<file path="config.mk">
export PLATFORM = asap7
export DESIGN_NAME = klein96_serial_ctrl_flat
export DESIGN_NICKNAME = d
export VERILOG_FILES = /design/src/rtl/klein_pkg.sv /design/src/rtl/klein96_serial_ctrl_if.sv /design/src/rtl/klein_sel_rom.sv /design/src/rtl/klein96_serial_ctrl.sv /design/src/flat_wrapper.sv
export SDC_FILE = /design/constraint.sdc
export NUM_CORES = 1
export LEC_CHECK = 0
export ABC_AREA = 0
export BUFFER_PORTS_ARGS = -buffer_cell BUFx2_ASAP7_75t_R
export CELL_PAD_IN_SITES_DETAIL_PLACEMENT = 2
export CELL_PAD_IN_SITES_GLOBAL_PLACEMENT = 2
export CORE_ASPECT_RATIO = 1.25
export CORE_UTILIZATION = 36
export CORNER = TC
export DETAILED_ROUTE_END_ITERATION = 7
export MAX_ROUTING_LAYER = M5
export PLACE_DENSITY_LB_ADDON = 0.15
export SYNTH_ARGS = -nofsm -noshare
export SYNTH_HDL_FRONTEND = slang
export SYNTH_SLANG_ARGS = --single-unit
</file>
<file path="constraint.sdc">
# times in ps, capacitances in fF
create_clock -name ck -period 420 [get_ports ck]
set_clock_uncertainty 20 [all_clocks]
set_input_delay 84 -clock ck [delete_from_list [all_inputs] [get_ports ck]]
set_output_delay 84 -clock ck [all_outputs]
set_load 2 [all_outputs]
</file>
<file path="src/rtl/klein_pkg.sv">
// KLEIN-96 serial controller shared definitions.
// Round geometry, FSM states and select-table constants.
package klein_pkg;

   localparam int NROUNDS = 20;
   localparam int NBYTES  = 12;
   localparam int RCYC    = 13;

   typedef enum logic [1:0] {
      IDLE  = 2'd0,
      LOAD  = 2'd1,
      ROUND = 2'd2,
      FINAL = 2'd3
   } state_t;

   // Byte positions within a round that steer the datapath.
   localparam logic [3:0] C_RCON  = 4'd0;
   localparam logic [3:0] C_KSB0  = 4'd2;
   localparam logic [3:0] C_KSB1  = 4'd3;
   localparam logic [3:0] C_FX0   = 4'd4;
   localparam logic [3:0] C_FX1   = 4'd7;
   localparam logic [3:0] C_SR    = 4'd6;
   localparam logic [3:0] C_MN0   = 4'd9;
   localparam logic [3:0] C_MN1   = 4'd10;
   localparam logic [3:0] C_MN2   = 4'd11;
   localparam logic [3:0] C_SPILL = 4'd12;

   localparam logic [0:3] SELS_SR  = 4'b1000;
   localparam logic [0:3] SELS_MN0 = 4'b0100;
   localparam logic [0:3] SELS_MN1 = 4'b0010;
   localparam logic [0:3] SELS_MN2 = 4'b0001;

   localparam logic [0:4] SELK_RC = 5'b00001;
   localparam logic [0:4] SELK_SB = 5'b10100;
   localparam logic [0:4] SELK_FX = 5'b01010;
   localparam logic [0:4] SELK_SP = 5'b00100;

endpackage

</file>
<file path="src/rtl/klein96_serial_ctrl_if.sv">
// Control bundle between the KLEIN-96 sequencer and its datapath.
// master drives selects, slave (datapath/requester) drives start.
interface klein96_serial_ctrl_if;

   logic       start;
   logic       in_req;
   logic       round0;
   logic       round1;
   logic [0:4] round;
   logic [0:3] sels;
   logic [0:4] selk;
   logic       out_valid;
   logic       busy;
   logic       done;

   modport master (
      input  start,
      output in_req, round0, round1, round,
      output sels, selk, out_valid, busy, done
   );

   modport slave (
      output start,
      input  in_req, round0, round1, round,
      input  sels, selk, out_valid, busy, done
   );

endinterface

</file>
<file path="src/rtl/klein_sel_rom.sv">
// Per-byte select decode for one KLEIN-96 round.
// Outputs are zero whenever phase is not a round.
module klein_sel_rom
   import klein_pkg::*;
(
   input  logic [3:0] c,
   input  logic       phase,
   output logic [0:3] sels,
   output logic [0:4] selk
);

   always_comb begin
      sels = '0;
      selk = '0;
      if (phase) begin
         unique case (1'b1)
            c == C_SR:  sels = SELS_SR;
            c == C_MN0: sels = SELS_MN0;
            c == C_MN1: sels = SELS_MN1;
            c == C_MN2: sels = SELS_MN2;
            default:    sels = '0;
         endcase
         unique case (1'b1)
            c == C_RCON:                 selk = SELK_RC;
            c == C_KSB0 || c == C_KSB1:  selk = SELK_SB;
            c >= C_FX0 && c <= C_FX1:    selk = SELK_FX;
            c == C_SPILL:                selk = SELK_SP;
            default:                     selk = '0;
         endcase
      end
   end

endmodule

</file>
<file path="src/rtl/klein96_serial_ctrl.sv">
// Byte-serial KLEIN-96 sequencer: load, NROUNDS rounds, unload.
// Outputs are decoded from next-state and registered.
module klein96_serial_ctrl #(
   parameter int NROUNDS = klein_pkg::NROUNDS,
   parameter int NBYTES  = klein_pkg::NBYTES,
   parameter int RCYC    = klein_pkg::RCYC
) (
   input  logic                        ck,
   input  logic                        rst,
   klein96_serial_ctrl_if.master       b
);

   typedef klein_pkg::state_t state_t;

   localparam logic [3:0] CLAST = 4'(NBYTES - 1);
   localparam logic [3:0] CWRAP = 4'(RCYC - 1);
   localparam logic [4:0] RLAST = 5'(NROUNDS);

   state_t     st, st_n;
   logic [3:0] c, c_n;
   logic [4:0] r, r_n;
   logic       run_n, key_n, load_n;
   logic [0:3] sels_n;
   logic [0:4] selk_n;

   always_comb begin
      st_n = st;
      c_n  = c;
      r_n  = r;
      case (st)
         klein_pkg::IDLE: begin
            if (b.start) begin
               st_n = klein_pkg::LOAD;
               c_n  = '0;
            end
         end
         klein_pkg::LOAD: begin
            if (c == CLAST) begin
               st_n = klein_pkg::ROUND;
               c_n  = '0;
               r_n  = 5'd1;
            end else begin
               c_n = c + 4'd1;
            end
         end
         klein_pkg::ROUND: begin
            if (c == CWRAP) begin
               c_n = '0;
               if (r == RLAST) begin
                  st_n = klein_pkg::FINAL;
                  r_n  = '0;
               end else begin
                  r_n = r + 5'd1;
               end
            end else begin
               c_n = c + 4'd1;
            end
         end
         klein_pkg::FINAL: begin
            if (c == CLAST) begin
               st_n = klein_pkg::IDLE;
               c_n  = '0;
            end else begin
               c_n = c + 4'd1;
            end
         end
         default: begin
            st_n = klein_pkg::IDLE;
            c_n  = '0;
            r_n  = '0;
         end
      endcase
   end

   // Round 1 re-streams the key bytes alongside key injection.
   assign load_n = st_n == klein_pkg::LOAD;
   assign run_n  = st_n == klein_pkg::ROUND;
   assign key_n  = run_n && r_n == 5'd1 && c_n <= CLAST;

   klein_sel_rom u_rom (
      .c     (c_n),
      .phase (run_n),
      .sels  (sels_n),
      .selk  (selk_n)
   );

   always_ff @(posedge ck) begin
      if (rst) begin
         st          <= klein_pkg::IDLE;
         c           <= '0;
         r           <= '0;
         b.in_req    <= 1'b0;
         b.round0    <= 1'b0;
         b.round1    <= 1'b0;
         b.round     <= '0;
         b.sels      <= '0;
         b.selk      <= '0;
         b.out_valid <= 1'b0;
         b.busy      <= 1'b0;
         b.done      <= 1'b0;
      end else begin
         st          <= st_n;
         c           <= c_n;
         r           <= r_n;
         b.in_req    <= load_n || key_n;
         b.round0    <= load_n;
         b.round1    <= key_n;
         b.round     <= run_n ? r_n : 5'd0;
         b.sels      <= sels_n;
         b.selk      <= selk_n;
         b.out_valid <= st_n == klein_pkg::FINAL;
         b.busy      <= st_n != klein_pkg::IDLE;
         b.done      <= st == klein_pkg::FINAL &&
                        st_n == klein_pkg::IDLE;
      end
   end

endmodule
</file>
<file path="src/flat_wrapper.sv">
// flat-port wrapper written by rule: the top's interface ports become plain ports
module klein96_serial_ctrl_flat 
#(
   parameter int NROUNDS = klein_pkg::NROUNDS,
   parameter int NBYTES  = klein_pkg::NBYTES,
   parameter int RCYC    = klein_pkg::RCYC
)
  (ck, rst, b_start, b_in_req, b_round0, b_round1, b_round, b_sels, b_selk, b_out_valid, b_busy, b_done);
  klein96_serial_ctrl_if b_i ();
  input  logic ck;
  input  logic rst;
  input wire logic [$bits(b_i.start)-1:0] b_start;
  output wire logic [$bits(b_i.in_req)-1:0] b_in_req;
  output wire logic [$bits(b_i.round0)-1:0] b_round0;
  output wire logic [$bits(b_i.round1)-1:0] b_round1;
  output wire logic [$bits(b_i.round)-1:0] b_round;
  output wire logic [$bits(b_i.sels)-1:0] b_sels;
  output wire logic [$bits(b_i.selk)-1:0] b_selk;
  output wire logic [$bits(b_i.out_valid)-1:0] b_out_valid;
  output wire logic [$bits(b_i.busy)-1:0] b_busy;
  output wire logic [$bits(b_i.done)-1:0] b_done;
  assign b_i.start = b_start;
  assign b_in_req = b_i.in_req;
  assign b_round0 = b_i.round0;
  assign b_round1 = b_i.round1;
  assign b_round = b_i.round;
  assign b_sels = b_i.sels;
  assign b_selk = b_i.selk;
  assign b_out_valid = b_i.out_valid;
  assign b_busy = b_i.busy;
  assign b_done = b_i.done;
  klein96_serial_ctrl #(.NROUNDS(NROUNDS), .NBYTES(NBYTES), .RCYC(RCYC)) u_core (.ck(ck), .rst(rst), .b(b_i));
endmodule
</file>
# After elaboration in Yosys (flattened, before gate mapping)
# Cells that the tools add are included.
dict set report totals {
  out_inout_bits 20
  in_bits 3
  elab_cells 63
  reg_bits 31
}
dict set report op_classes {
  reduce_logical 12
  n_bitwise 1
  eq_ne 17
  muxes 16
  order_cmp 3
  add_sub_neg 2
}
# operator count
set op_table {}
lappend op_table {{== test 4 bit, second input constant} 6}
lappend op_table {{case mux 5 bit (4 select lines)} 1}
lappend op_table {{case mux 4 bit (4 select lines)} 1}
lappend op_table {{2-to-1 mux 5 bit} 3}
lappend op_table {{2-to-1 mux 4 bit} 3}
lappend op_table {{case mux 4 bit (3 select lines)} 1}
lappend op_table {{2-to-1 mux 2 bit} 5}
lappend op_table {{case mux 5 bit (2 select lines)} 1}
lappend op_table {{== test 2 bit, second input constant} 4}
lappend op_table {{== test 4 x 2 -> 1 bit, second input constant} 2}
lappend op_table {{case mux 2 bit (4 select lines)} 1}
lappend op_table {{adder 5 x 1 -> 5 bit, second input constant} 1}
lappend op_table {{== test 5 x 1 -> 1 bit, second input constant} 1}
lappend op_table {{== test 5 bit, second input constant} 1}
lappend op_table {{adder 4 x 1 -> 4 bit, second input constant} 1}
lappend op_table {{== test 2 x 1 -> 1 bit, second input constant} 2}
lappend op_table {{== test 4 x 3 -> 1 bit, second input constant} 1}
lappend op_table {{>= comparator 4 x 3 -> 1 bit, second input constant} 1}
lappend op_table {{<= comparator 4 x 3 -> 1 bit, second input constant} 1}
lappend op_table {{<= comparator 4 bit, second input constant} 1}
lappend op_table {{logical AND 1 bit} 4}
lappend op_table {{zero test 2 bit} 2}
lappend op_table {{zero test 4 bit} 1}
lappend op_table {{OR reduction 2 bit} 2}
lappend op_table {{other kinds (3)} 4}

# Longest topological paths before layout
dict set report logic_depth {
  word_depth 8
  depth_mapped 9
  mapped_depth_nobuf 6
}

# By module
# From an unflattened synthesis, not the netlist that was laid out.
dict set report unflattened {
  hier_cells 183
  hier_area_um2 22.570
}
# module area_each_um2 n_inst cells_each seq_area_each_um2
set modules_own_cells {}
lappend modules_own_cells {klein96_serial_ctrl 21.039 1 166 9.040}
lappend modules_own_cells {klein_sel_rom 1.531 1 17 0.000}

# Least setup slack after synthesis
# OpenSTA, ideal clock, no wires.
dict set report synth_timing {
  path_type {reg2reg}
  start {register u_core.c[0]}
  end {register u_core.b.round1 (netlist name)}
  path_stages_with_launch 10
  required_time_ps 379.9
  setup_time_ps 20.1
  arrival_time_ps 289.8
  n_path_buf 3
  setup_slack_ps 90.1
  path_cell_list {DFFHQNx1 > BUFx6f > OR2x2 > OR4x2 > XNOR2x1 > OA211x2 > BUFx6f > OA21x2 > BUFx6f > AND3x2}
}
dict set report synth_via {
  elab_chain_len 6
}
# element line_no
set synth_rtl {}
lappend synth_rtl {{start, declared} klein96_serial_ctrl.sv:20} ;# logic [3:0] c, c_n;
lappend synth_rtl {{start signal, assigned} klein96_serial_ctrl.sv:103} ;# c <= c_n;
lappend synth_rtl {{parallel branches: the longest is 5 deep, another holds adder 4 x 1 -> 4 bit} n/a}
lappend synth_rtl {{logical AND 1 bit *} klein96_serial_ctrl.sv:78} ;# assign key_n = run_n && r_n == 5'd1 && c_n <= CLAST;
# Mark *: on every way between the ends.
# A chain may end at the register's enable or synchronous reset.

# Worst setup path after layout
dict set report layout_timing {
  start {register u_core.c[0]}
  end {register u_core.b.sels[0] (netlist name)}
}
dict set report layout_via {
  elab_chain_len 6
}
# element
set layout_rtl {}
lappend layout_rtl {{parallel branches: the longest is 6 deep, another holds adder 4 x 1 -> 4 bit}}
# Several ways; the timed one is not identified.

==> results.sh <==
export IMPL_holdWs_ps=32.4
export IMPL_final_cells=256
export IMPL_vias=1429
export IMPL_min_path_cells=2
export IMPL_rrSetupSlack_ps=75
export IMPL_cts_buffer_depth=2
export IMPL_use_m4_pct=2.03
export IMPL_r2r_end="u_core.b.sels[0]"
export IMPL_grt_usage_pct=7.91
export IMPL_clk_pin_slew_ps=30
export IMPL_synth_simple_area_share_pct=29.2
export IMPL_synthTopCellsByArea="DFFHQNx1 41%, INVx1 6.8%, AND2x2 5.3%"
export IMPL_outcome="finished, final reports clean"
export IMPL_combPwrFrac_pct=6.3
export IMPL_fin_crit_sh_pct=82.3
export IMPL_yosysTopAreaCell="DFFHQNx1"
export IMPL_vias_per_cell=5.58
export IMPL_maxCapViolCount=0
export IMPL_hpwlAfterDp_um=346
export IMPL_crit_path_start_kind="register"
export IMPL_root_buffer="BUFx2"
export IMPL_p_int_mw=0.118
export IMPL_grt_max_degree=10
export IMPL_synthAdderAreaFrac_pct=0
export IMPL_die_height_um=10.6
export IMPL_area_sequential_um2=8.75
export IMPL_first_pass_iters=2
export IMPL_powerDensity_nw_per_um2=6230
export IMPL_die_area_um2=94.0
export IMPL_yosysSeqAreaShare_pct=41.1
export IMPL_slew_violations=0
export IMPL_p_seq_share_pct=56.4
export IMPL_grt_util_m3_pct=12.8
export IMPL_synth_cell_types=30
export IMPL_critPathCaptureType="register"
export IMPL_synth_comb_area_leader="simple AND/OR/NAND/NOR gates"
export IMPL_switching_power_mw=0.0358
export IMPL_synth_xor_area_share_pct=2.33
export IMPL_area_growth_pct=15.8
export IMPL_clkPwrFrac_pct=37.2
export IMPL_rsz0062_at_grt="no"
export IMPL_cts_resized=0
export IMPL_setup_slack_ps=74.5
export IMPL_grt_pass1_vias=1489
export IMPL_drt_total_wl_um=421
export IMPL_busiest_layer="M3"
export IMPL_cts_buffers_inserted=5
export IMPL_drcViolationCount=0
export IMPL_finalWorstPathRequiredPeriod_ps=345
export IMPL_r2r_start="u_core.c[0]"
export IMPL_timing_fmax_mhz=2890
export IMPL_ant_nets=0
export IMPL_top_level_ports=23
export IMPL_die_x_um=8.88
export IMPL_antenna_cells=0
export IMPL_syn_inst=171
export IMPL_cts_num_sinks=30
export IMPL_fin_util_pct=43.3
export IMPL_gr_total_overflow=0
export IMPL_port_buffers=22
export IMPL_synth_nets=174
export IMPL_nets=196
export IMPL_arrival_ps=363
export IMPL_leakagePower_nw=22.5
export IMPL_yosys_warnings=1
export IMPL_multi_input_area_um2=10.3
export IMPL_core_area_um2=56.9
export IMPL_synth_area_um2=21.3
export IMPL_synth_compound_area_share_pct=16.8
export IMPL_drive_gt1_share_pct=34.5
export IMPL_tns_ps=0
export IMPL_setup_viol=0
export IMPL_num_rows=31
export IMPL_hold_viol=0
export IMPL_p_sw_share_pct=23.3
export IMPL_slew_headroom_pct=73.0
export IMPL_post_drt_wl_per_cell_um=1.64
export IMPL_cts_setup_buffers=0
export IMPL_worst_r2r_path_depth=6
export IMPL_crit_type="reg -> reg"
export IMPL_synth_top_area_share_pct=41.1
export IMPL_crit_fanout=9
export IMPL_initial_core_util_pct=37.4
export IMPL_critPathRequiredTime_ps=438
export IMPL_tightest_slew_ps=86.5
export IMPL_syn_mean_instance_area_um2=0.124
export IMPL_min_path_type="in -> reg"
export IMPL_grt_pass1_wl_um=699
export IMPL_gp_congestion=0.523
export IMPL_hold_end="u_core.r[2]"
export IMPL_grtUsagem2_pct=12.3
export IMPL_min_from="rst"
export IMPL_dpl_cell_count=248
export IMPL_synth_seq_cells=30
export IMPL_ir_drop_v=0.00137
export IMPL_fillers=385
export IMPL_cts_tree="done"
export IMPL_place_ws_ps=75.9
export IMPL_clock_latency_ps=51
export IMPL_drt_iter0_markers=22
export IMPL_cts_htree_levels=2
export IMPL_ctsHoldBuffers=0
==> registers in the layout, summed over array words and instances, names as in the netlist <==
name / flops
u_core.b.busy: 1
u_core.b.done: 1
u_core.b.in_req: 1
u_core.b.out_valid: 1
u_core.b.round: 5
u_core.b.round0: 1
u_core.b.round1: 1
u_core.b.selk: 4
u_core.b.sels: 4
u_core.c: 4
u_core.r: 5
u_core.st: 2
==> placed cells by master, fill, tap and decap left out, drive strengths merged, types with 2 or more instances in the layout <==
cell and n:
AND4 6, OA211 4, INV 33, OR5 2
OAI21 2, AOI22 2, AOI21 6, OR2 5
AND3 7, AND2 13, BUF 30, NOR2 12
DFFHQN 30, NAND2 5, XNOR2 2, OR4 5
OA21 9, OR3 8, AO21 7
==> layer usage <==
| metal | vias up | part of all wire, % | wire length [um] |
|---|---|---|---|
| M7 | - | 0 | 0 |
| M6 | 0 | 0 | 0 |
| M5 | 0 | 2.9 | 12 |
| M4 | 14 | 5.0 | 21 |
| M3 | 43 | 51 | 215 |
| M2 | 768 | 41 | 172 |
| M1 | 604 | - | - |
==> cell usage after synthesis <==
cell / number
OR5x1: 2
XNOR2x2: 1
AO31x2: 1
AOI22x1: 2
OR4x2: 1
OA21x2: 9
INVx1: 33
NAND2x1: 5
OA211x2: 4
OR2x2: 5
OR4x1: 4
BUFx6f: 4
AND4x2: 1
AOI21x1: 6
NOR3x1: 1
AND5x1: 1
AND3x2: 1
AND4x1: 5
AND2x2: 13
DFFHQNx1: 30
XOR2x2: 1
XNOR2x1: 1
NAND3x1: 1
BUFx2: 3
AO32x1: 1
AND3x1: 6
OR3x1: 8
OAI21x1: 2
NOR2x1: 12
AO21x1: 7
==> critical path, cell delays in order (launching register included) <==
cell and delay, ps:
DFFHQNx1 89, OR2x2 38, OR4x2 58, XNOR2x1 24, OA211x2 45, AND3x1 33
AND3x1 25
==> final cells by class <==
| cell class | instances | area share [%] |
|---|---|---|
| Timing Repair Buffer | 22 | 6.51 |
| Multi-Input combinational cell | 101 | 41.7 |
| Clock buffer | 8 | 3.08 |
| Sequential cell | 30 | 35.5 |
| Tap cell | 62 | 7.34 |
| Inverter | 33 | 5.86 |
==> worst max path at each step <==
stage | cells after the start | slack (ps) | end | startpoint
after global routing | 6 | 67 | u_core.b.sels[0] | u_core.c[0]
after global placement | 6 | 82 | u_core.b.round1 | u_core.c[0]
final | 6 | 75 | u_core.b.sels[0] | u_core.c[0]
after CTS | 6 | 76 | u_core.b.round1 | u_core.c[0]
after detailed placement | 6 | 76 | u_core.b.sels[0] | u_core.c[0]
after floorplan | 9 | 90 | u_core.b.round1 | u_core.c[0]
==> cells by family (layout without fill, tap and decap cells) <==
logic type / Yosys count / count (layout)
AND/OR/NAND/NOR: 66 / 66
buffers and inverters: 40 / 63
AO/OA/AOI/OAI: 32 / 32
flip-flops: 30 / 30
XOR/XNOR: 3 / 3
==> power groups by stage <==
stage	registers (mW)	logic (mW)	clock network (mW)
after floorplan	0.0889	0.00954	0
after global placement	0.0903	0.00969	0
after detailed placement	0.0903	0.00984	0
after CTS	0.0867	0.00987	0.0582
after global routing	0.0867	0.0103	0.0608
final	0.0867	0.00973	0.0572
==> per-stage QoR <==
step                total power, mW  area [um^2]
finish                        0.154         24.6
global route                  0.158         24.6
CTS                           0.155         24.6
detailed placement            0.100         23.9
global placement              0.100         23.9
floorplan                    0.0985         21.3
Power figures use the tool's default switching activity.
